This run uses the ASAP7 PDK with modified .lib files. The gates' delay, capacitance and power values were changed, so the results differ from those of the original ASAP7. The other PDK files (.lef, .gds, wire RC) are unchanged.

### src/rtl/vga_tile_pkg.sv
// Shared tile class codes, default colours and 640x480@60 timing defaults.
// Latency: n/a (types and constants only).
// Backpressure: n/a.
package vga_tile_pkg;

    // Class of the tile currently under the raster, as returned by game logic
    typedef enum logic [1:0] {
        TILE_NONE = 2'b00,
        TILE_HEAD = 2'b01,
        TILE_BODY = 2'b10,
        TILE_WALL = 2'b11
    } tile_class_e;

    // Raster coordinate width (covers up to 1023 columns/lines)
    localparam int POS_W = 10;

    // 640x480@60 timing
    localparam int H_ACTIVE_DEF = 640;
    localparam int H_FP_DEF     = 16;
    localparam int H_SYNC_DEF   = 96;
    localparam int H_BP_DEF     = 48;
    localparam int V_ACTIVE_DEF = 480;
    localparam int V_FP_DEF     = 10;
    localparam int V_SYNC_DEF   = 2;
    localparam int V_BP_DEF     = 33;

    // Default palette
    localparam logic [2:0] HEAD_COLOR_DEF  = 3'b010;
    localparam logic [2:0] BODY_COLOR_DEF  = 3'b011;
    localparam logic [2:0] APPLE_COLOR_DEF = 3'b001;
    localparam logic [2:0] BG_COLOR_DEF    = 3'b111;
    localparam logic [2:0] WALL_COLOR_DEF  = 3'b111;

endpackage

### src/rtl/vga_timing_gen.sv
// Pixel-clock divider, raster x/y counters, tile coordinates and raw sync/active flags.
// Latency: coordinates registered; raw flags are combinational from the presented coordinate.
// Backpressure: none; free-running raster.
module vga_timing_gen
    import vga_tile_pkg::*;
#(
    parameter int H_ACTIVE  = H_ACTIVE_DEF,
    parameter int H_FP      = H_FP_DEF,
    parameter int H_SYNC    = H_SYNC_DEF,
    parameter int H_BP      = H_BP_DEF,
    parameter int V_ACTIVE  = V_ACTIVE_DEF,
    parameter int V_FP      = V_FP_DEF,
    parameter int V_SYNC    = V_SYNC_DEF,
    parameter int V_BP      = V_BP_DEF,
    parameter int CLK_DIV   = 2,
    parameter int TILE_LOG2 = 4,
    parameter int TX_W      = 6,
    parameter int TY_W      = 5
) (
    input  logic             clk_i,
    input  logic             rst_ni,
    output logic             pix_ce_o,
    output logic             frame_start_o,
    output logic [POS_W-1:0] x_o,
    output logic [POS_W-1:0] y_o,
    output logic [TX_W-1:0]  tile_x_o,
    output logic [TY_W-1:0]  tile_y_o,
    output logic             hs_act_o,
    output logic             vs_act_o,
    output logic             de_o
);

    localparam int H_TOTAL = H_ACTIVE + H_FP + H_SYNC + H_BP;
    localparam int V_TOTAL = V_ACTIVE + V_FP + V_SYNC + V_BP;
    localparam int DIV_W   = (CLK_DIV > 1) ? $clog2(CLK_DIV) : 1;

    localparam logic [DIV_W-1:0] DIV_LAST = DIV_W'(CLK_DIV - 1);
    localparam logic [POS_W-1:0] H_LAST   = POS_W'(H_TOTAL - 1);
    localparam logic [POS_W-1:0] V_LAST   = POS_W'(V_TOTAL - 1);
    localparam logic [POS_W-1:0] H_ACT    = POS_W'(H_ACTIVE);
    localparam logic [POS_W-1:0] V_ACT    = POS_W'(V_ACTIVE);
    localparam logic [POS_W-1:0] H_SYNC_S = POS_W'(H_ACTIVE + H_FP);
    localparam logic [POS_W-1:0] H_SYNC_E = POS_W'(H_ACTIVE + H_FP + H_SYNC - 1);
    localparam logic [POS_W-1:0] V_SYNC_S = POS_W'(V_ACTIVE + V_FP);
    localparam logic [POS_W-1:0] V_SYNC_E = POS_W'(V_ACTIVE + V_FP + V_SYNC - 1);

    logic [DIV_W-1:0] div_q, div_d;
    logic             pix_ce_q, pix_ce_d;
    logic [POS_W-1:0] x_q, x_d, y_q, y_d;
    logic [TX_W-1:0]  tile_x_q, tile_x_d;
    logic [TY_W-1:0]  tile_y_q, tile_y_d;

    // Next-state: divider phase, strobe for the coming clock, raster advance on the strobe
    always_comb begin
        div_d    = (div_q == DIV_LAST) ? '0 : div_q + 1'b1;
        pix_ce_d = (div_d == DIV_LAST);
        x_d      = x_q;
        y_d      = y_q;
        if (pix_ce_q) begin
            if (x_q == H_LAST) begin
                x_d = '0;
                y_d = (y_q == V_LAST) ? '0 : y_q + 1'b1;
            end else begin
                x_d = x_q + 1'b1;
            end
        end
        tile_x_d = TX_W'(x_d >> TILE_LOG2);
        tile_y_d = TY_W'(y_d >> TILE_LOG2);
    end

    // State registers; reset restarts the raster at (0,0) with the strobe low
    always_ff @(posedge clk_i or negedge rst_ni) begin
        if (!rst_ni) begin
            div_q    <= '0;
            pix_ce_q <= 1'b0;
            x_q      <= '0;
            y_q      <= '0;
            tile_x_q <= '0;
            tile_y_q <= '0;
        end else begin
            div_q    <= div_d;
            pix_ce_q <= pix_ce_d;
            x_q      <= x_d;
            y_q      <= y_d;
            tile_x_q <= tile_x_d;
            tile_y_q <= tile_y_d;
        end
    end

    assign pix_ce_o      = pix_ce_q;
    assign x_o           = x_q;
    assign y_o           = y_q;
    assign tile_x_o      = tile_x_q;
    assign tile_y_o      = tile_y_q;
    assign frame_start_o = pix_ce_q && (x_q == '0) && (y_q == '0);
    assign hs_act_o      = (x_q >= H_SYNC_S) && (x_q <= H_SYNC_E);
    assign vs_act_o      = (y_q >= V_SYNC_S) && (y_q <= V_SYNC_E);
    assign de_o          = (x_q < H_ACT) && (y_q < V_ACT);

endmodule

### src/rtl/vga_tile_renderer.sv
// VGA timing plus tile-map colour pipeline; optional dotted tile grid via VGA_TILE_GRID_EN.
// Latency: color_out/de/hsync/vsync lag x_pos/y_pos by exactly 2 pixel ticks.
// Backpressure: none; game logic must answer a presented coordinate before the next pix_ce.
module vga_tile_renderer
    import vga_tile_pkg::*;
#(
    parameter int H_ACTIVE  = H_ACTIVE_DEF,
    parameter int H_FP      = H_FP_DEF,
    parameter int H_SYNC    = H_SYNC_DEF,
    parameter int H_BP      = H_BP_DEF,
    parameter int V_ACTIVE  = V_ACTIVE_DEF,
    parameter int V_FP      = V_FP_DEF,
    parameter int V_SYNC    = V_SYNC_DEF,
    parameter int V_BP      = V_BP_DEF,
    parameter logic SYNC_POL = 1'b0,
    parameter int CLK_DIV   = 2,
    parameter int TILE_LOG2 = 4,
    parameter int TX_W      = 6,
    parameter int TY_W      = 5,
    parameter int COLOR_W   = 3,
    parameter logic [COLOR_W-1:0] HEAD_COLOR  = COLOR_W'(HEAD_COLOR_DEF),
    parameter logic [COLOR_W-1:0] BODY_COLOR  = COLOR_W'(BODY_COLOR_DEF),
    parameter logic [COLOR_W-1:0] APPLE_COLOR = COLOR_W'(APPLE_COLOR_DEF),
    parameter logic [COLOR_W-1:0] BG_COLOR    = COLOR_W'(BG_COLOR_DEF),
    parameter logic [COLOR_W-1:0] WALL_COLOR  = COLOR_W'(WALL_COLOR_DEF)
) (
    input  logic               CLK_50M,
    input  logic               RSTn,
    input  logic [1:0]         tile_class,
    input  logic [TX_W-1:0]    apple_x,
    input  logic [TY_W-1:0]    apple_y,
    input  logic               ovl_hit,
    input  logic [COLOR_W-1:0] ovl_color,
    output logic [POS_W-1:0]   x_pos,
    output logic [POS_W-1:0]   y_pos,
    output logic [TX_W-1:0]    tile_x,
    output logic [TY_W-1:0]    tile_y,
    output logic               pix_ce,
    output logic               frame_start,
    output logic               hsync,
    output logic               vsync,
    output logic               de,
    output logic [COLOR_W-1:0] color_out
);

    logic hs_act, vs_act, de_raw;

    vga_timing_gen #(
        .H_ACTIVE (H_ACTIVE),
        .H_FP     (H_FP),
        .H_SYNC   (H_SYNC),
        .H_BP     (H_BP),
        .V_ACTIVE (V_ACTIVE),
        .V_FP     (V_FP),
        .V_SYNC   (V_SYNC),
        .V_BP     (V_BP),
        .CLK_DIV  (CLK_DIV),
        .TILE_LOG2(TILE_LOG2),
        .TX_W     (TX_W),
        .TY_W     (TY_W)
    ) u_timing (
        .clk_i        (CLK_50M),
        .rst_ni       (RSTn),
        .pix_ce_o     (pix_ce),
        .frame_start_o(frame_start),
        .x_o          (x_pos),
        .y_o          (y_pos),
        .tile_x_o     (tile_x),
        .tile_y_o     (tile_y),
        .hs_act_o     (hs_act),
        .vs_act_o     (vs_act),
        .de_o         (de_raw)
    );

    // Stage 1: lookup results plus the raster flags of the same pixel
    tile_class_e        s1_class_q;
    logic               s1_apple_q;
    logic               s1_ovl_q;
    logic [COLOR_W-1:0] s1_ovl_col_q;
    logic               s1_de_q, s1_hs_q, s1_vs_q;

    // Stage 2: resolved colour and aligned syncs
    logic [COLOR_W-1:0] color_q, color_d;
    logic               de_q, hsync_q, vsync_q;
    logic               grid_dot;

`ifdef VGA_TILE_GRID_EN
    logic [TILE_LOG2-1:0] s1_off_x_q, s1_off_y_q;

    // Tile-local offsets follow their pixel into stage 1 for the grid-dot decision
    always_ff @(posedge CLK_50M or negedge RSTn) begin
        if (!RSTn) begin
            s1_off_x_q <= '0;
            s1_off_y_q <= '0;
        end else if (pix_ce) begin
            s1_off_x_q <= x_pos[TILE_LOG2-1:0];
            s1_off_y_q <= y_pos[TILE_LOG2-1:0];
        end
    end
`endif

    // Sample game-logic answers for the presented coordinate; apple match uses the live apple position
    always_ff @(posedge CLK_50M or negedge RSTn) begin
        if (!RSTn) begin
            s1_class_q   <= TILE_NONE;
            s1_apple_q   <= 1'b0;
            s1_ovl_q     <= 1'b0;
            s1_ovl_col_q <= '0;
            s1_de_q      <= 1'b0;
            s1_hs_q      <= 1'b0;
            s1_vs_q      <= 1'b0;
        end else if (pix_ce) begin
            s1_class_q   <= tile_class_e'(tile_class);
            s1_apple_q   <= (tile_x == apple_x) && (tile_y == apple_y);
            s1_ovl_q     <= ovl_hit;
            s1_ovl_col_q <= ovl_color;
            s1_de_q      <= de_raw;
            s1_hs_q      <= hs_act;
            s1_vs_q      <= vs_act;
        end
    end

    // Colour priority: overlay, apple, snake/wall class, background; black outside the active area
    always_comb begin
        grid_dot = 1'b0;
`ifdef VGA_TILE_GRID_EN
        grid_dot = (s1_off_x_q == '0) && (s1_off_y_q == '0);
`endif
        color_d = '0;
        if (s1_de_q) begin
            if (s1_ovl_q) begin
                color_d = s1_ovl_col_q;
            end else if (s1_apple_q) begin
                color_d = grid_dot ? '0 : APPLE_COLOR;
            end else begin
                case (s1_class_q)
                    TILE_HEAD: color_d = grid_dot ? '0 : HEAD_COLOR;
                    TILE_BODY: color_d = grid_dot ? '0 : BODY_COLOR;
                    TILE_WALL: color_d = WALL_COLOR;
                    default:   color_d = BG_COLOR;
                endcase
            end
        end
    end

    // Output register: colour, de and syncs leave together; syncs idle at the inactive level
    always_ff @(posedge CLK_50M or negedge RSTn) begin
        if (!RSTn) begin
            color_q <= '0;
            de_q    <= 1'b0;
            hsync_q <= ~SYNC_POL;
            vsync_q <= ~SYNC_POL;
        end else if (pix_ce) begin
            color_q <= color_d;
            de_q    <= s1_de_q;
            hsync_q <= s1_hs_q ? SYNC_POL : ~SYNC_POL;
            vsync_q <= s1_vs_q ? SYNC_POL : ~SYNC_POL;
        end
    end

    assign color_out = color_q;
    assign de        = de_q;
    assign hsync     = hsync_q;
    assign vsync     = vsync_q;

endmodule

### config.mk
export PLATFORM = asap7
export DESIGN_NAME = vga_tile_renderer
export DESIGN_NICKNAME = d
export VERILOG_FILES = /design/src/rtl/vga_tile_pkg.sv /design/src/rtl/vga_timing_gen.sv /design/src/rtl/vga_tile_renderer.sv
export SDC_FILE = /design/constraint.sdc
export NUM_CORES = 1
export LEC_CHECK = 0
export ABC_AREA = 1
export ABC_CLOCK_PERIOD_IN_PS = 200
export BC_NLDM_LIB_FILES = /design/modified/asap7sc7p5t_AO_RVT_FF_nldm_211120.lib /design/modified/asap7sc7p5t_INVBUF_RVT_FF_nldm_220122.lib /design/modified/asap7sc7p5t_OA_RVT_FF_nldm_211120.lib /design/modified/asap7sc7p5t_SIMPLE_RVT_FF_nldm_211120.lib /design/modified/asap7sc7p5t_SEQ_RVT_FF_nldm_220123.lib
export BUFFER_PORTS_ARGS = -buffer_cell BUFx2_ASAP7_75t_R
export CORE_MARGIN = 3
export CORE_UTILIZATION = 50
export CORNER = BC
export DETAILED_ROUTE_END_ITERATION = 6
export GPL_TIMING_DRIVEN = 0
export PLACE_DENSITY = 0.78
export SLEW_MARGIN = 20
export SYNTH_ARGS = -nofsm -noshare
export SYNTH_HDL_FRONTEND = slang
export SYNTH_SLANG_ARGS = --single-unit
### constraint.sdc
# times in ps, capacitances in fF
create_clock -name CLK_50M -period 200 [get_ports CLK_50M]
set_input_delay 20 -clock CLK_50M [delete_from_list [all_inputs] [get_ports CLK_50M]]
set_output_delay 20 -clock CLK_50M [all_outputs]
set_load 10 [all_outputs]
### asap7_excerpts/config.mk
# Some lines of asap7/config.mk
# The design's config.mk overrides what is set with ?=.
export DONT_USE_CELLS          = *x1p*_ASAP7* *xp*_ASAP7*
export DONT_USE_CELLS          += SDF* ICG*
export MIN_ROUTING_LAYER       ?= M2
export MIN_CLK_ROUTING_LAYER   ?= M4
export MAX_ROUTING_LAYER       ?= M7
### asap7_excerpts/tech.lef
# Some lines of asap7/lef/asap7_tech_1x_201209.lef
LAYER M1
  TYPE ROUTING ;
  DIRECTION VERTICAL ;
  PITCH 0.036 ;
  WIDTH 0.018 ;
END M1
LAYER M2
  TYPE ROUTING ;
  DIRECTION HORIZONTAL ;
  WIDTH 0.018 ;
  PITCH 0.045 0.036 ;
END M2
LAYER M3
  TYPE ROUTING ;
  DIRECTION VERTICAL ;
  PITCH 0.036 ;
  WIDTH 0.018 ;
END M3
LAYER M4
  TYPE ROUTING ;
  DIRECTION HORIZONTAL ;
  PITCH 0.048 ;
  WIDTH 0.024 ;
END M4
LAYER M5
  TYPE ROUTING ;
  DIRECTION VERTICAL ;
  PITCH 0.048 ;
  WIDTH 0.024 ;
END M5
LAYER M6
  TYPE ROUTING ;
  DIRECTION HORIZONTAL ;
  PITCH 0.064 ;
  WIDTH 0.032 ;
END M6
LAYER M7
  TYPE ROUTING ;
  DIRECTION VERTICAL ;
  PITCH 0.064 ;
  WIDTH 0.032 ;
  TYPE ROUTING ;
  DIRECTION VERTICAL ;
END M7
# Some lines of asap7/lef/asap7sc7p5t_28_R_1x_220121a.lef
SITE asap7sc7p5t
  CLASS CORE ;
  SIZE 0.054 BY 0.270 ;
END asap7sc7p5t
### asap7_excerpts/setRC.tcl
# Some lines of asap7/setRC.tcl
# Resistance in kohm and capacitance in fF, per um of wire. Final timing uses extracted values instead.
set_layer_rc -layer M2 -resistance 4.62311E-02 -capacitance 1.84542E-01
set_layer_rc -layer M3 -resistance 3.63251E-02 -capacitance 1.53955E-01
set_layer_rc -layer M4 -resistance 2.03083E-02 -capacitance 1.89434E-01
set_layer_rc -layer M5 -resistance 1.93005E-02 -capacitance 1.71593E-01
set_layer_rc -layer M6 -resistance 1.18619E-02 -capacitance 1.76146E-01
set_layer_rc -layer M7 -resistance 1.25311E-02 -capacitance 1.47030E-01
set_wire_rc -signal -resistance 3.23151E-02 -capacitance 1.73323E-01
set_wire_rc -clock -resistance 5.13971E-02 -capacitance 1.44549E-01
### asap7_excerpts/modified/cells.lib
/* Modified .lib (not the original ASAP7 values) */
/* Excerpt of the modified library that the flow read. Cells: for some kinds of gate, the type with
   the most instances after synthesis of run 1. Some cells of the worst setup path after layout of
   run 1 are included. Some of that path's arcs have their delay table, with only the index points
   near the path's slews and loads. Further tables are examples, with their first few index points
   only. Units and nominal conditions, the same in each file, are given once. Everything else is
   left out. */
/* /design/modified/asap7sc7p5t_AO_RVT_FF_nldm_211120.lib (modified) */
library (asap7sc7p5t_AO_RVT_FF_nldm_211120) {
  delay_model : table_lookup;
  capacitive_load_unit (1,ff);
  leakage_power_unit : "1pW";
  time_unit : "1ps";
  voltage_unit : "1V";
  input_threshold_pct_fall : 50;
  input_threshold_pct_rise : 50;
  nom_voltage : 0.77;
  output_threshold_pct_fall : 50;
  output_threshold_pct_rise : 50;
  slew_lower_threshold_pct_fall : 10;
  slew_lower_threshold_pct_rise : 10;
  slew_upper_threshold_pct_fall : 90;
  slew_upper_threshold_pct_rise : 90;
  lu_table_template (delay_template_7x7_x1) {
    variable_1 : input_net_transition;
    variable_2 : total_output_net_capacitance;
  }
  cell (AO21x1_ASAP7_75t_R) {
    area : 0.08748;
    leakage_power () {
      value : 65.6121;
    }
    pin (Y) {
      direction : output;
      function : "(A1 * A2) + (B)";
      max_capacitance : 46.08;
      timing () {
        related_pin : "A1";
        timing_sense : positive_unate;
        timing_type : combinational;
        cell_rise (delay_template_7x7_x1) {
          index_1 ("5, 10");
          index_2 ("0.72, 1.44, 2.88");
          values ( \
            "9.22912, 10.9317, 13.9813", \
            "9.88627, 11.5916, 14.6372" \
          );
        }
      }
    }
    pin (A1) {
      direction : input;
      capacitance : 0.564207;
    }
    pin (A2) {
      direction : input;
      capacitance : 0.577097;
    }
    pin (B) {
      direction : input;
      capacitance : 0.577361;
    }
  }
}
/* /design/modified/asap7sc7p5t_INVBUF_RVT_FF_nldm_220122.lib (modified) */
library (asap7sc7p5t_INVBUF_RVT_FF_nldm_211120) {
  lu_table_template (delay_template_7x7_x1) {
    variable_1 : input_net_transition;
    variable_2 : total_output_net_capacitance;
  }
  cell (BUFx2_ASAP7_75t_R) {
    area : 0.0729;
    leakage_power () {
      value : 132.207;
    }
    pin (Y) {
      direction : output;
      function : "A";
      max_capacitance : 92.16;
    }
    pin (A) {
      direction : input;
      capacitance : 0.750155;
    }
  }
  cell (BUFx3_ASAP7_75t_R) {
    area : 0.08748;
    pin (Y) {
      direction : output;
      function : "A";
      max_capacitance : 92.16;
      timing () {
        related_pin : "A";
        timing_sense : positive_unate;
        timing_type : combinational;
        cell_rise (delay_template_7x7_x1) {
          index_1 ("10, 20, 40, 80");
          index_2 ("5.76, 11.52");
          values ( \
            "20.844, 27.1064", \
            "24.0654, 30.277", \
            "28.3914, 34.7119", \
            "34.0653, 40.4099" \
          );
        }
      }
    }
    pin (A) {
      direction : input;
      capacitance : 0.901567;
    }
  }
  cell (INVx1_ASAP7_75t_R) {
    area : 0.04374;
    leakage_power () {
      value : 49.2505;
    }
    pin (Y) {
      direction : output;
      function : "!A";
      max_capacitance : 46.08;
    }
    pin (A) {
      direction : input;
      capacitance : 0.854645;
    }
  }
  cell (INVx5_ASAP7_75t_R) {
    area : 0.10206;
    pin (Y) {
      direction : output;
      function : "!A";
      max_capacitance : 184.32;
      timing () {
        related_pin : "A";
        timing_sense : negative_unate;
        timing_type : combinational;
        cell_rise (delay_template_7x7_x1) {
          index_1 ("10, 20, 40");
          index_2 ("2.88, 5.76, 11.52");
          values ( \
            "7.14019, 9.49579, 13.2725", \
            "9.31614, 12.4506, 17.2427", \
            "12.3301, 16.4621, 22.9594" \
          );
        }
      }
    }
    pin (A) {
      direction : input;
      capacitance : 4.03552;
    }
  }
}
/* /design/modified/asap7sc7p5t_OA_RVT_FF_nldm_211120.lib (modified) */
library (asap7sc7p5t_OA_RVT_FF_nldm_211120) {
  lu_table_template (delay_template_7x7_x1) {
    variable_1 : input_net_transition;
    variable_2 : total_output_net_capacitance;
  }
  cell (OAI21x1_ASAP7_75t_R) {
    area : 0.11664;
    leakage_power () {
      value : 77.8384;
    }
    pin (Y) {
      direction : output;
      function : "(!A1 * !A2) + (!B)";
      max_capacitance : 46.08;
      timing () {
        related_pin : "A1";
        timing_sense : negative_unate;
        timing_type : combinational;
        cell_rise (delay_template_7x7_x1) {
          index_1 ("5, 10, 20");
          index_2 ("0.72, 1.44");
          values ( \
            "8.76771, 10.971", \
            "10.4989, 12.6677", \
            "13.3882, 16.0707" \
          );
        }
      }
    }
    pin (A1) {
      direction : input;
      capacitance : 1.28878;
    }
    pin (A2) {
      direction : input;
      capacitance : 1.12208;
    }
    pin (B) {
      direction : input;
      capacitance : 1.43405;
    }
  }
}
/* /design/modified/asap7sc7p5t_SIMPLE_RVT_FF_nldm_211120.lib (modified) */
library (asap7sc7p5t_SIMPLE_RVT_FF_nldm_250407) {
  lu_table_template (delay_template_7x7) {
    variable_1 : input_net_transition;
    variable_2 : total_output_net_capacitance;
  }
  power_lut_template (power_template_7x7) {
    variable_1 : input_transition_time;
    variable_2 : total_output_net_capacitance;
  }
  cell (AND2x2_ASAP7_75t_R) {
    area : 0.08748;
    cell_leakage_power : 82.2506;
    leakage_power () {
      value : 82.2506;
    }
    pin (Y) {
      direction : output;
      function : "(A * B)";
      max_capacitance : 92.16;
      timing () {
        related_pin : "A";
        timing_sense : positive_unate;
        timing_type : combinational;
        cell_rise (delay_template_7x7) {
          index_1 ("5, 10, 20");
          index_2 ("1.44, 2.88, 5.76");
          values ( \
            "20.6703, 24.2097, 30.3151", \
            "22.05, 25.586, 31.6834", \
            "24.5123, 28.067, 34.1825" \
          );
        }
      }
    }
    pin (A) {
      direction : input;
      capacitance : 0.689943;
    }
    pin (B) {
      direction : input;
      capacitance : 0.703953;
    }
  }
  cell (NAND2x1_ASAP7_75t_R) {
    area : 0.08748;
    cell_leakage_power : 54.0369;
    leakage_power () {
      value : 54.0369;
    }
    pin (Y) {
      direction : output;
      function : "(!A) + (!B)";
      max_capacitance : 46.08;
      internal_power () {
        related_pin : "B";
        rise_power (power_template_7x7) {
          index_1 ("5, 10, 20");
          index_2 ("0.72, 1.44");
          values ( \
            "0.157985, 0.172729", \
            "0.144092, 0.156883", \
            "0.13918, 0.146832" \
          );
        }
      }
    }
    pin (A) {
      direction : input;
      capacitance : 1.20846;
    }
    pin (B) {
      direction : input;
      capacitance : 1.21022;
    }
  }
  cell (NAND2x2_ASAP7_75t_R) {
    area : 0.1458;
    pin (Y) {
      direction : output;
      function : "(!A) + (!B)";
      max_capacitance : 92.16;
      timing () {
        related_pin : "B";
        timing_sense : negative_unate;
        timing_type : combinational;
        cell_fall (delay_template_7x7) {
          index_1 ("5, 10");
          index_2 ("1.44, 2.88");
          values ( \
            "5.71545, 7.41485", \
            "6.97047, 9.00652" \
          );
        }
      }
    }
    pin (A) {
      direction : input;
      capacitance : 2.35098;
    }
    pin (B) {
      direction : input;
      capacitance : 2.48837;
    }
  }
  cell (NOR2x1_ASAP7_75t_R) {
    area : 0.08748;
    cell_leakage_power : 55.9649;
    leakage_power () {
      value : 55.9649;
    }
    pin (Y) {
      direction : output;
      function : "(!A * !B)";
      max_capacitance : 46.08;
    }
    pin (A) {
      direction : input;
      capacitance : 1.1766;
    }
    pin (B) {
      direction : input;
      capacitance : 1.19253;
    }
  }
  cell (NOR3x1_ASAP7_75t_R) {
    area : 0.16038;
    pin (Y) {
      direction : output;
      function : "(!A * !B * !C)";
      max_capacitance : 46.08;
      timing () {
        related_pin : "A";
        timing_sense : negative_unate;
        timing_type : combinational;
        cell_rise (delay_template_7x7) {
          index_1 ("10, 20, 40");
          index_2 ("0.72, 1.44");
          values ( \
            "11.1097, 13.9889", \
            "13.4791, 17.2693", \
            "16.5951, 21.4656" \
          );
        }
      }
    }
    pin (A) {
      direction : input;
      capacitance : 1.55005;
    }
    pin (B) {
      direction : input;
      capacitance : 1.50821;
    }
    pin (C) {
      direction : input;
      capacitance : 1.46578;
    }
  }
  cell (OR2x2_ASAP7_75t_R) {
    area : 0.08748;
    cell_leakage_power : 149.519;
    leakage_power () {
      value : 149.519;
    }
    pin (Y) {
      direction : output;
      function : "(A) + (B)";
      max_capacitance : 92.16;
    }
    pin (A) {
      direction : input;
      capacitance : 0.602825;
    }
    pin (B) {
      direction : input;
      capacitance : 0.600644;
    }
  }
  cell (OR4x1_ASAP7_75t_R) {
    area : 0.10206;
    pin (Y) {
      direction : output;
      function : "(A) + (B) + (C) + (D)";
      max_capacitance : 46.08;
      timing () {
        related_pin : "A";
        timing_sense : positive_unate;
        timing_type : combinational;
        cell_fall (delay_template_7x7) {
          index_1 ("10, 20, 40");
          index_2 ("0.72, 1.44, 2.88");
          values ( \
            "24.569, 27.6781, 32.7527", \
            "27.4901, 30.5841, 35.6535", \
            "32.7577, 35.9608, 41.1213" \
          );
        }
      }
    }
    pin (A) {
      direction : input;
      capacitance : 0.689777;
    }
    pin (B) {
      direction : input;
      capacitance : 0.644327;
    }
    pin (C) {
      direction : input;
      capacitance : 0.642951;
    }
    pin (D) {
      direction : input;
      capacitance : 0.661965;
    }
  }
  cell (TIEHIx1_ASAP7_75t_R) {
    area : 0.04374;
    cell_leakage_power : 0.717822;
    leakage_power () {
      value : 0.717822;
    }
    pin (H) {
      direction : output;
      function : "1";
    }
  }
  cell (XOR2x2_ASAP7_75t_R) {
    area : 0.16038;
    cell_leakage_power : 151.411;
    leakage_power () {
      value : 151.411;
    }
    pin (Y) {
      direction : output;
      function : "(A * !B) + (!A * B)";
      max_capacitance : 92.16;
      timing () {
        related_pin : "A";
        timing_sense : non_unate;
        timing_type : combinational;
        cell_rise (delay_template_7x7) {
          index_1 ("5, 10, 20");
          index_2 ("1.44, 2.88");
          values ( \
            "17.1338, 19.0513", \
            "18.2221, 20.1427", \
            "20.1149, 22.0372" \
          );
        }
      }
      internal_power () {
        related_pin : "B";
        rise_power (power_template_7x7) {
          index_1 ("5, 10");
          index_2 ("1.44, 2.88, 5.76");
          values ( \
            "0.958271, 0.968279, 0.984792", \
            "0.949197, 0.961228, 0.974294" \
          );
        }
      }
    }
    pin (A) {
      direction : input;
      capacitance : 0.946035;
    }
    pin (B) {
      direction : input;
      capacitance : 1.02765;
    }
  }
}
/* /design/modified/asap7sc7p5t_SEQ_RVT_FF_nldm_220123.lib (modified) */
library (asap7sc7p5t_SEQ_RVT_FF_nldm_220123) {
  lu_table_template (delay_template_7x7) {
    variable_1 : input_net_transition;
    variable_2 : total_output_net_capacitance;
  }
  power_lut_template (passive_power_template_7x1) {
    variable_1 : input_transition_time;
  }
  cell (DFFASRHQNx1_ASAP7_75t_R) {
    area : 0.37908;
    leakage_power () {
      value : 278.38;
    }
    pin (QN) {
      direction : output;
      function : "IQN";
      max_capacitance : 46.08;
      timing () {
        related_pin : "CLK";
        timing_sense : non_unate;
        timing_type : rising_edge;
        cell_fall (delay_template_7x7) {
          index_1 ("10, 20, 40");
          index_2 ("1.44, 2.88, 5.76");
          values ( \
            "52.0526, 59.8852, 71.8269", \
            "55.5196, 63.3629, 75.3052", \
            "60.6617, 68.4935, 80.4455" \
          );
        }
      }
    }
    pin (CLK) {
      direction : input;
      capacitance : 0.483026;
      internal_power () {
        when : "(!D * !RESETN * !SETN * !QN)";
        rise_power (passive_power_template_7x1) {
          index_1 ("5, 10, 20");
          values ( \
            "0.30774, 0.303287, 0.298974" \
          );
        }
      }
    }
    pin (D) {
      direction : input;
      capacitance : 0.598492;
    }
    pin (RESETN) {
      direction : input;
      capacitance : 0.770793;
    }
    pin (SETN) {
      direction : input;
      capacitance : 1.11788;
    }
    ff (IQN,IQNN) {
      clear : "!SETN";
      clocked_on : "CLK";
      next_state : "!D";
      preset : "!RESETN";
    }
  }
}
The following results are with the modified .lib, not the original.
# [Use of the excerpt's cells after synthesis of run 1]
[synth_cell_usage] lib_cell="INVx1" n=41 area_um2=1.793
[synth_cell_usage] lib_cell="DFFASRHQNx1" n=37 area_um2=14.026
[synth_cell_usage] lib_cell="NAND2x1" n=26 area_um2=2.274
[synth_cell_usage] lib_cell="NOR2x1" n=22 area_um2=1.925
[synth_cell_usage] lib_cell="XOR2x2" n=19 area_um2=3.047
[synth_cell_usage] lib_cell="AO21x1" n=18 area_um2=1.575
[synth_cell_usage] lib_cell="BUFx2" n=12 area_um2=0.875
[synth_cell_usage] lib_cell="AND2x2" n=5 area_um2=0.437
[synth_cell_usage] lib_cell="OR2x2" n=4 area_um2=0.350
[synth_cell_usage] lib_cell="NOR3x1" n=3 area_um2=0.481
[synth_cell_usage] lib_cell="OAI21x1" n=3 area_um2=0.350
[synth_cell_usage] lib_cell="NAND2x2" n=2 area_um2=0.292
[synth_cell_usage] lib_cell="OR4x1" n=2 area_um2=0.204
[synth_cell_usage] lib_cell="BUFx3" n=2 area_um2=0.175
[synth_cell_usage] lib_cell="INVx5" n=1 area_um2=0.102
[synth_cell_usage] lib_cell="TIEHIx1" n=1 area_um2=0.044
[synth_cell_usage] lib_cell="types not in the excerpt (17)" n=43 area_um2=6.138
[synth_cell_usage] lib_cell="all cells" n=241 area_um2=34.088

# [Cell delays on the worst setup path of the routed design of run 1]
# Loads are pin plus wire capacitance. Wire resistance can move a delay away from a plain table lookup.
[layout_launch] path_type="flip-flop to output port" launch_clock_arrival_ps=51.6
[layout_arcs] lib_cell="DFFASRHQNx1" pins="CLK to QN" edges="rise to fall" input_wire_delay_ps=0.0 input_transition_ps=35.5 fanout=2 load_fF=2.71 arc_delay_ps=66.2
[layout_arcs] lib_cell="BUFx6f" pins="A to Y" edges="fall to fall" input_wire_delay_ps=0.4 input_transition_ps=32.8 fanout=2 load_fF=5.75 arc_delay_ps=24.3
[layout_arcs] lib_cell="INVx5" pins="A to Y" edges="fall to rise" input_wire_delay_ps=1.2 input_transition_ps=11.8 fanout=2 load_fF=3.20 arc_delay_ps=7.7
[layout_arcs] lib_cell="BUFx6f" pins="A to Y" edges="rise to rise" input_wire_delay_ps=0.4 input_transition_ps=9.1 fanout=2 load_fF=3.62 arc_delay_ps=15.1
[layout_arcs] lib_cell="NAND2x2" pins="B to Y" edges="rise to fall" input_wire_delay_ps=0.5 input_transition_ps=8.6 fanout=1 load_fF=1.13 arc_delay_ps=6.2
[layout_arcs] lib_cell="OR4x1" pins="A to Y" edges="fall to fall" input_wire_delay_ps=0.2 input_transition_ps=12.4 fanout=1 load_fF=1.68 arc_delay_ps=29.1
[layout_arcs] lib_cell="NOR3x1" pins="A to Y" edges="fall to rise" input_wire_delay_ps=0.1 input_transition_ps=16.3 fanout=1 load_fF=1.23 arc_delay_ps=15.0
[layout_arcs] lib_cell="BUFx3" pins="A to Y" edges="rise to rise" input_wire_delay_ps=0.2 input_transition_ps=21.3 fanout=1 load_fF=10.36 arc_delay_ps=28.7
[layout_capture] arrival_ps=248.0 t_required_ps=180.0 setup_slack_ps=-68.0

The following results are with the modified .lib, not the original.
==> impl_metrics.toml, run 1 <==
[place]
count_of_input_and_output_buffers = 57
place_area_um2 = 41.7
post-dp-hpwl_um = 612
placed_cells_incl_taps = 392
global_placer_s_final_weighted_congestion = 0.535
dpl_worst_slack_ps = -39.9

[drt]
drt-vias-per-instance = 6.16
initialDrtViolationCount = 120
drt_pass1_iterations = 4
remaining_routing_drc_violations = 0
final_antenna_violating_net_count = 0
routed-via-count = 2949
routed_wirelength_um = 1070
route.detailed.wl_per_inst_um = 2.23

[die]
chipHeight_um = 14.3
start_util_pct = 53.0
die_x_um = 14.3
num_rows = 29
design.die.area_um2 = 203
fp.coreArea_um2 = 64.3
io-pin-count = 58

[run_status]
violations = "setup timing"
status = "complete, but fails checks"

[power]
pwr_density_cell_nw_per_um2 = 7020
peakVddDrop_v = 0.00224
leakage_component_of_the_power_nw = 58.0
total_power_w = 0.000386

[global_route]
grt_use_m3_pct = 10.3
grt_pass1_wl_um = 1400
grt_busiest_layer = "M2"
grt_util_m4_pct = 2.82
groute.layer.m2.usage_pct = 10.8
grt_pass1_vias = 2639
grt_start_max_net_pins = 34
gr-total-overflow = 0
grt_util_all_layers_pct = 5.30

[finish]
design.final.nets = 439
stdcell_area_um2 = 55.0
instances_no_fill = 479
n_fill_cell = 227
layout-area-overhead-vs-synth_pct = 61.2
layout-drive-gt1-share_pct = 57.2
antenna_cells = 0

[synthesis]
synth.ff_latch_count = 37
synth.most_common_cell = "INVx1"
synthTopCellsByCount = "INVx1, DFFASRHQNx1, NAND2x1"
synth_area_leaders = "DFFASRHQNx1, XOR2x2, NAND2x1"
synth_warnings = 1
async_reset_ff_share_pct = 100
yosys.cell_types.count = 33
yosysSeqAreaShare_pct = 41.1
mappedNetlistArea_um2 = 34.1
ys_dominant_reg_cell = "DFFASRHQNx1"
synth_top_area_share_pct = 41.1
synth.largest_area_cell = "DFFASRHQNx1"
post_synth_inst_count = 241
avgSynthCellArea_um2 = 0.141

[worst_setup_path]
worst_setup_path_startpoint = "u_timing.div_q"
classification_of_the_worst_setup_path = "reg2out"
worstPathCellList = "BUFx6f -> INVx5 -> BUFx6f -> NAND2x2 -> OR4x1 -> NOR3x1 -> BUFx3"
r2r_end = "u_timing.tile_y_o[2]"
crit_buf_inv = 4
cp_slowest_cell = "DFFASRHQNx1"
worst_path_largest_cell_delay_ps = 66
reg2regPathDepth = 5
data_required_time_at_the_worst_endpoint_ps = 180
critical_path_arrival_ps = 248
cp_top_family = "buffers and inverters"
cp-start-kind = "flip-flop"
worstReg2RegStart = "u_timing.tile_x_o[4]"
worst-r2r-setup-slack_ps = -49
crit_path_max_fanout = 2
endpoint_kind = "primary output"
path_common_cell = "BUFx6f"

[cts]
worst_setup_hold_path_clk_slew_ps = 35
clock_path_buffers = 2
clock-sinks = 37
cts.root.buffer_cell = "BUFx2"
worstSkewPairLatency_ps = 52
tritoncts_clock_tree = "built"
cts.htree.levels = 2
tritoncts.num_buffers = 5

[sta]
worst_clock_skew_ps = 6.21
final-setup-viol-count = 48
fmax_mhz = 3730
tightestPinTransition_ps = 130
slew_violations = 0
rsz0062_at_grt = "yes"
layout_setup_ws_ps = -68.0
fin_crit_ps = 268
fin_hold_viols = 0
post-route-period-util_pct = 134
max_slew_margin_pct = 59.4

[run]
timing.max_cap.violations = 0

[worst_hold_path]
timing.hold.worst.class = "in2reg"
holdPathEnd = "s1_apple_q"
hold_wc_startpoint = "apple_x[2]"
worstHoldPathCells = 4
[flip-flops by register name, summed over array words and instances, names as in the netlist]
register,count
s1_de_q,1
s1_apple_q,1
hsync,1
u_timing.y_o,5
u_timing.x_o,4
s1_hs_q,1
u_timing.div_q,1
s1_vs_q,1
de,1
s1_class_q,2
vsync,1
s1_ovl_col_q,3
s1_ovl_q,1
color_out,3
u_timing.tile_y_o,5
u_timing.tile_x_o,6
[layout by cell type, fill, tap and decap left out, types with 2 or more instances in the layout]
cell,synthesis,routed
AND2x4,0,2
NAND3x2,2,2
INVx4,1,4
INVx3,1,12
OAI21x1,3,3
AOI21x1,7,7
OR4x1,2,2
BUFx6f,0,38
AO31x2,5,5
BUFx12f,0,11
OR3x1,2,2
AND3x1,3,3
NOR2x1,22,13
AO22x2,4,4
INVx5,1,2
AO22x1,2,2
BUFx2,12,48
NOR2x2,5,14
OR2x2,4,4
NAND2x1,26,25
BUFx3,2,59
NOR3x1,3,2
DFFASRHQNx1,37,37
INVx1,41,21
AND2x2,5,3
TIEHIx1,1,37
INVx2,0,6
AO32x1,5,5
XOR2x2,19,19
NAND2x2,2,3
AO21x1,18,18
[per-layer routing]
| layer | part of all wire, % | vias up | wire, um |
|---|---|---|---|
| M1 | - | 1065 | - |
| M2 | 31 | 1559 | 333 |
| M3 | 49 | 274 | 520 |
| M4 | 15 | 51 | 157 |
| M5 | 5.3 | 0 | 57 |
| M6 | 0 | 0 | 0 |
| M7 | 0 | - | 0 |
[worst register-to-register path, stage by stage, from the launching register on]
cell and delay, ps:
DFFASRHQNx1 79, NOR2x1 43, NAND3x2 32, NOR2x2 38
NAND2x1 22, XOR2x2 20
[worst max path at each step]
stage                           end  slack, ps  depth (start not counted)
2_1_floorplan       u_timing.y_o[1]        -42                          6
3_3_place_gp   u_timing.tile_y_o[0]        -39                          6
3_5_place_dp   u_timing.tile_y_o[0]        -40                          6
4_1_cts                 frame_start        -65                          7
5_1_grt                 frame_start        -76                          7
6_report                frame_start        -68                          7
[area by class of cell]
class	count	area, um^2	area share (%)
Buffer	14	1.62	2.94
Clock buffer	7	0.744	1.35
Clock inverter	1	0.0729	0.133
Inverter	44	2.62	4.77
Multi-Input combinational cell	144	17.6	32.1
Sequential cell	37	14.0	25.5
Tap cell	58	1.69	3.08
Tie cell	37	1.62	2.94
Timing Repair Buffer	137	14.9	27.2
[metrics by stage]
stage               setup TNS, ps  hold slack [ps]  util [%]
global placement             -463             30.2      64.8
floorplan                    -501            -12.0         -
CTS                          -575            0.867      80.1
detailed placement           -485             30.5      64.8
global route                -1542           -0.177      85.5
finish                      -1269             1.76      85.5
[kinds of logic after synthesis]
kind of cell | share of synthesized area, %
compound gates | 16.5
other cells | 0.128
simple gates | 23.4
xor+xnor | 9.41
buf+inv | 9.45
flops | 41.1
[what timing repair did]
item	CTS	global route
gates cloned	0	1
setup buffers	49	16
hold endpoints to repair	41	3
pin swaps	13	4
hold buffers	15	3
resized for setup	130	55
setup endpoints to repair	50	59
[where the power goes]
| group | internal, W | switching, W |
|---|---|---|
| Combinational | 0.0000165 | 0.0000311 |
| Clock | 0.0000531 | 0.000107 |
| Sequential | 0.000173 | 0.00000441 |
Note: power is estimated with default switching activity, not from simulation.
==> run 2, diff against run 1 <==
--- a/config.mk
+++ b/config.mk
@@ -13,7 +13,6 @@
 export CORE_UTILIZATION = 50
 export CORNER = BC
 export DETAILED_ROUTE_END_ITERATION = 6
-export GPL_TIMING_DRIVEN = 0
 export PLACE_DENSITY = 0.78
 export SLEW_MARGIN = 20
 export SYNTH_ARGS = -nofsm -noshare
The following results are with the modified .lib, not the original.
==> run 2 against run 1 <==
Effect of this change:
- the run still ends with setup timing unresolved
- critical endpoint unchanged
- count of clock-buffer cells in the layout fell by 1
- non-clock buffer count down 7
- routed wire length is 5.3% lower
- final cell count fell by 1.5%
- final area decreased by 2.7%
==> impl_metrics.toml, run 2 (synthesis results as in run 1) <==
[worst_setup_path]
worst-r2r-setup-slack_ps = -33
worst_setup_path_startpoint = "u_timing.tile_x_o[5]"
cp-start-kind = "flip-flop"
critical_path_arrival_ps = 228
data_required_time_at_the_worst_endpoint_ps = 180
worstReg2RegStart = "u_timing.tile_x_o[1]"
worstSetupEndpoint = "frame_start"
endpoint_kind = "primary output"
reg2regPathDepth = 8
r2r_end = "u_timing.tile_y_o[3]"
crit_path_max_fanout = 4
classification_of_the_worst_setup_path = "reg2out"

[place]
placed_cells_incl_taps = 411
place_area_um2 = 43.5
count_of_input_and_output_buffers = 57
dpl_worst_slack_ps = -11.2
global_placer_s_final_weighted_congestion = 0.538
post-dp-hpwl_um = 648

[cts]
worstSkewPairLatency_ps = 50
cts.root.buffer_cell = "BUFx2"
worst_setup_hold_path_clk_slew_ps = 35
clock_path_buffers = 2
clock-sinks = 37
tritoncts_clock_tree = "built"
tritoncts.num_buffers = 5
cts.htree.levels = 2

[finish]
multi_input_comb_area_um2 = 17.2
n_fill_cell = 233
layout_common_cells = "BUFx3, BUFx2, DFFASRHQNx1, TIEHIx1, BUFx6f"
largest_reg_flops = 6
design.final.nets = 432
layout-area-overhead-vs-synth_pct = 56.8
layout.cells.most_common = "BUFx3"
stdcell_area_um2 = 53.5
area.sequential_um2 = 14.0
instances_no_fill = 472
postLayoutCoreUtil_pct = 83.2
layout-drive-gt1-share_pct = 54.3
antenna_cells = 0

[sta]
rsz0062_at_grt = "yes"
final-setup-viol-count = 32
fin_crit_ps = 248
tightestPinTransition_ps = 140
slew_violations = 0
worst_clock_skew_ps = 5.70
post-route-period-util_pct = 124
fmax_mhz = 4040
layout_setup_ws_ps = -47.7
max_slew_margin_pct = 56.3
fin_hold_viols = 0

[power]
pwr_density_cell_nw_per_um2 = 7060
leakage_component_of_the_power_nw = 56.0
peakVddDrop_v = 0.00308
total_power_w = 0.000378

[global_route]
gr-total-overflow = 0
grt_pass1_vias = 2584
grt_util_all_layers_pct = 5.38
grt_start_max_net_pins = 38
grt_pass1_wl_um = 1410

[drt]
routed-via-count = 2929
final_antenna_violating_net_count = 0
routed_wirelength_um = 1010
route.detailed.wl_per_inst_um = 2.14
drt_pass1_iterations = 4
drt-vias-per-instance = 6.21
remaining_routing_drc_violations = 0
initialDrtViolationCount = 46

[die]
chipHeight_um = 14.3
design.die.area_um2 = 203
fp.coreArea_um2 = 64.3
die_x_um = 14.3
start_util_pct = 53.0
num_rows = 29
io-pin-count = 58

[run_status]
status = "complete, but fails checks"
violations = "setup timing"

[worst_hold_path]
timing.hold.worst.class = "in2reg"

[run]
timing.max_cap.violations = 0
run 2: cell count changes in the layout (fill, tap and decap cells not counted), sizes merged:
cell / change
INV: +1
BUF: -8
run 2: how the worst min path moves through the flow:
| stage | start | to | slack (ps) | cells after the start |
|---|---|---|---|---|
| after floorplan | RSTn | hsync | -12 | 0 |
| after global placement | ovl_color[0] | s1_ovl_col_q[0] | 30 | 2 |
| after detailed placement | ovl_color[2] | s1_ovl_col_q[2] | 30 | 2 |
| after CTS | RSTn | u_timing.x_o[0] | 0.7 | 2 |
| after global routing | ovl_hit | s1_ovl_q | 0.9 | 4 |
| final | apple_x[1] | s1_apple_q | 2 | 5 |
run 2: metal layers:
metal  GRT usage (%)  wire length, um  vias up
M5              2.17               55        0
M1                 -                -     1051
M2              10.4              321     1573
M3              10.7              498      258
M4              2.88              136       47
M6                 0                0        0
M7                 0                0        -
run 2: per-stage QoR:
| stage | hold slack (ps) | TNS (ps) |
|---|---|---|
| after CTS | 0.664 | -424 |
| after floorplan | -12.0 | -501 |
| after global placement | 30.1 | -64.0 |
| final | 2.24 | -595 |
| after global routing | 0.878 | -775 |
| after detailed placement | 30.3 | -95.1 |
run 2: final cells by class:
class / count / share of cell area (%)
repair buffers: 144 / 29.2
multi-input cells: 144 / 32.1
clock inverters: 2 / 0.300
inverters: 44 / 4.88
well taps: 58 / 3.16
tie cells: 37 / 3.03
clock buffers: 6 / 1.12
flip-flops and latches: 37 / 26.2
run 2: power breakdown:
part           switching (W)  internal [W]  leakage [nW]  total [W]
clock               0.000107     0.0000475         0.850   0.000155
sequential        0.00000349      0.000173          5.97   0.000177
combinational      0.0000304     0.0000156          49.2  0.0000460
run 2: worst max-delay path, cell delays in order (launching register included):
cell and delay (ps):
DFFASRHQNx1 63, BUFx3 27, NAND2x1 9, OR4x1 31, NOR3x1 17, BUFx3 29
run 2: timing repair:
item                                    CTS  global route
resized for setup                       112            44
endpoints found under the hold margin    41             1
endpoints found under the setup margin   47            51
setup buffers                            27            16
hold buffers                             13             1
pin swaps                                11            17
==> run 3, diff against run 2 <==
--- a/config.mk
+++ b/config.mk
@@ -9,11 +9,13 @@
 export ABC_CLOCK_PERIOD_IN_PS = 200
 export BC_NLDM_LIB_FILES = /design/modified/asap7sc7p5t_AO_RVT_FF_nldm_211120.lib /design/modified/asap7sc7p5t_INVBUF_RVT_FF_nldm_220122.lib /design/modified/asap7sc7p5t_OA_RVT_FF_nldm_211120.lib /design/modified/asap7sc7p5t_SIMPLE_RVT_FF_nldm_211120.lib /design/modified/asap7sc7p5t_SEQ_RVT_FF_nldm_220123.lib
 export BUFFER_PORTS_ARGS = -buffer_cell BUFx2_ASAP7_75t_R
+export CAP_MARGIN = 5
 export CORE_MARGIN = 3
 export CORE_UTILIZATION = 50
 export CORNER = BC
 export DETAILED_ROUTE_END_ITERATION = 6
 export PLACE_DENSITY = 0.78
+export SKIP_CTS_REPAIR_TIMING = 1
 export SLEW_MARGIN = 20
 export SYNTH_ARGS = -nofsm -noshare
 export SYNTH_HDL_FRONTEND = slang
The following results are with the modified .lib, not the original.
==> run 3 against run 2 <==
Effect of this change:
- routed wire length decreased by 7.0%
- clock skew shrank 1.1 ps
- combinational power about the same
- largest cell class unchanged
- total power down 0.54%
- final cell count is 1.5% lower
- non-clock buffer count fell by 7
- sequential share of layout area grew 0.54 points
- highest routed layer unchanged
- the run ends with hold timing, setup timing unresolved
- count of clock-buffer cells in the layout stayed put
==> impl_metrics.toml, run 3 (synthesis results as in run 1) <==
[finish]
layout.cells.most_common = "BUFx3"
design.final.nets = 425
layout-area-overhead-vs-synth_pct = 53.7
layout-drive-gt1-share_pct = 54.1
antenna_cells = 0
layout_common_cells = "BUFx3, BUFx2, DFFASRHQNx1, TIEHIx1, BUFx6f"
stdcell_area_um2 = 52.4
largest_reg_flops = 6

[sta]
fin_hold_viols = 4
fin_crit_ps = 255
tightestPinTransition_ps = 141
rsz0062_at_grt = "yes"
fmax_mhz = 3920
worst_clock_skew_ps = 4.60
fin_setup_tns_ps = -419
max_slew_margin_pct = 55.8
post-route-period-util_pct = 128
final-setup-viol-count = 28
layout_setup_ws_ps = -55.4
worst_hold_slack_ps = -4.52
slew_violations = 0

[die]
design.die.area_um2 = 203
fp.coreArea_um2 = 64.3
die_x_um = 14.3
start_util_pct = 53.0
chipHeight_um = 14.3
num_rows = 29
io-pin-count = 58

[worst_setup_path]
r2r_end = "u_timing.tile_y_o[2]"
worst-r2r-setup-slack_ps = -23
classification_of_the_worst_setup_path = "reg2out"
cp-start-kind = "flip-flop"
reg2regPathDepth = 6
critical_path_arrival_ps = 235
worstReg2RegStart = "u_timing.tile_x_o[0]"
data_required_time_at_the_worst_endpoint_ps = 180
crit_path_max_fanout = 4
endpoint_kind = "primary output"

[global_route]
grt_util_all_layers_pct = 4.45
grt_pass1_vias = 2219
grt_pass1_wl_um = 1160
grt_start_max_net_pins = 38
gr-total-overflow = 0

[cts]
clock-sinks = 37
cts.htree.levels = 2
worst_setup_hold_path_clk_slew_ps = 33
clock_path_buffers = 2
worstSkewPairLatency_ps = 50
cts.root.buffer_cell = "BUFx2"
tritoncts_clock_tree = "built"
tritoncts.num_buffers = 5

[run]
timing.max_cap.violations = 0

[drt]
final_antenna_violating_net_count = 0
routed-via-count = 2781
initialDrtViolationCount = 63
drt-vias-per-instance = 5.98
wl_m3_um = 471
routed_wirelength_um = 940
m4_wire_length_um = 128
wl_m2_um = 301
remaining_routing_drc_violations = 0
drt_pass1_iterations = 4
route.detailed.wl_per_inst_um = 2.02

[power]
portion_of_total_power_attributed_to_sequential_cells_pct = 47.0
total_power_w = 0.000376
netSwitchingPower_w = 0.000139
pwr_density_cell_nw_per_um2 = 7170
switching_share_pct = 37.1
leakage_component_of_the_power_nw = 53.3
cellInternalPower_w = 0.000236
power.combinational.fraction_pct = 12.2
clkPwrFrac_pct = 40.8
peakVddDrop_v = 0.00288

[run_status]
status = "complete, but fails checks"
violations = "hold timing, setup timing"

[place]
post-dp-hpwl_um = 648
count_of_input_and_output_buffers = 57
global_placer_s_final_weighted_congestion = 0.538
place_area_um2 = 43.5

[worst_hold_path]
timing.hold.worst.class = "in2async"
==> run 3: changes by cell type in the layout (fill, tap and decap cells not counted), moves of 2 or more <==
| cell | change |
|---|---|
| BUFx3 | -2 |
| INVx4 | +2 |
| INVx5 | -2 |
| BUFx6f | -6 |
| BUFx4f | +3 |
| INVx1 | -2 |
==> run 3: critical path: stages, from the launching register on <==
cell,delay (ps)
DFFASRHQNx1,77
BUFx3,28
NAND2x2,8
OR4x1,28
NOR3x1,14
BUFx3,28
==> run 3: how the worst max path moves through the flow <==
stage / start / endpoint
4_1_cts: u_timing.tile_x_o[0] / frame_start
3_3_place_gp: u_timing.tile_x_o[0] / frame_start
2_1_floorplan: u_timing.tile_x_o[1] / u_timing.y_o[1]
3_5_place_dp: u_timing.tile_x_o[0] / frame_start
5_1_grt: u_timing.tile_y_o[1] / frame_start
6_report: u_timing.tile_x_o[0] / frame_start
==> run 3: metrics by stage <==
stage                     util, %  setup slack, ps  instances
after floorplan                 -            -42.4        277
after global placement       67.7            -10.1        411
after detailed placement     67.7            -11.2        411
after CTS                    68.9            -71.7        419
after global routing         81.5            -63.7        465
final                        81.5            -55.4        465
==> run 3: routing by layer <==
metal  part of all wire (%)  up-vias  GRT usage [%]
M1                        -     1038              -
M5                      4.1        0           2.00
M2                       32     1476           8.81
M7                        0        -              0
M3                       50      231           8.26
M4                       14       36           2.80
M6                        0        0              0
==> run 3: power by group through the flow <==
stage / clock (W) / combinational [W] / sequential (W)
floorplan: 0 / 0.0000260 / 0.000182
global placement: 0 / 0.0000401 / 0.000182
detailed placement: 0 / 0.0000404 / 0.000182
CTS: 0.000151 / 0.0000405 / 0.000177
global route: 0.000160 / 0.0000485 / 0.000177
finish: 0.000153 / 0.0000458 / 0.000177
==> run 3: final cells by class <==
class | count | area, um^2
clock buffer | 6 | 0.598
clock inverter | 2 | 0.160
fill | 248 | 11.9
inverter | 44 | 2.62
multi-input combinational | 144 | 17.1
sequential | 37 | 14.0
tap | 58 | 1.69
tie | 37 | 1.62
timing repair buffer | 137 | 14.6
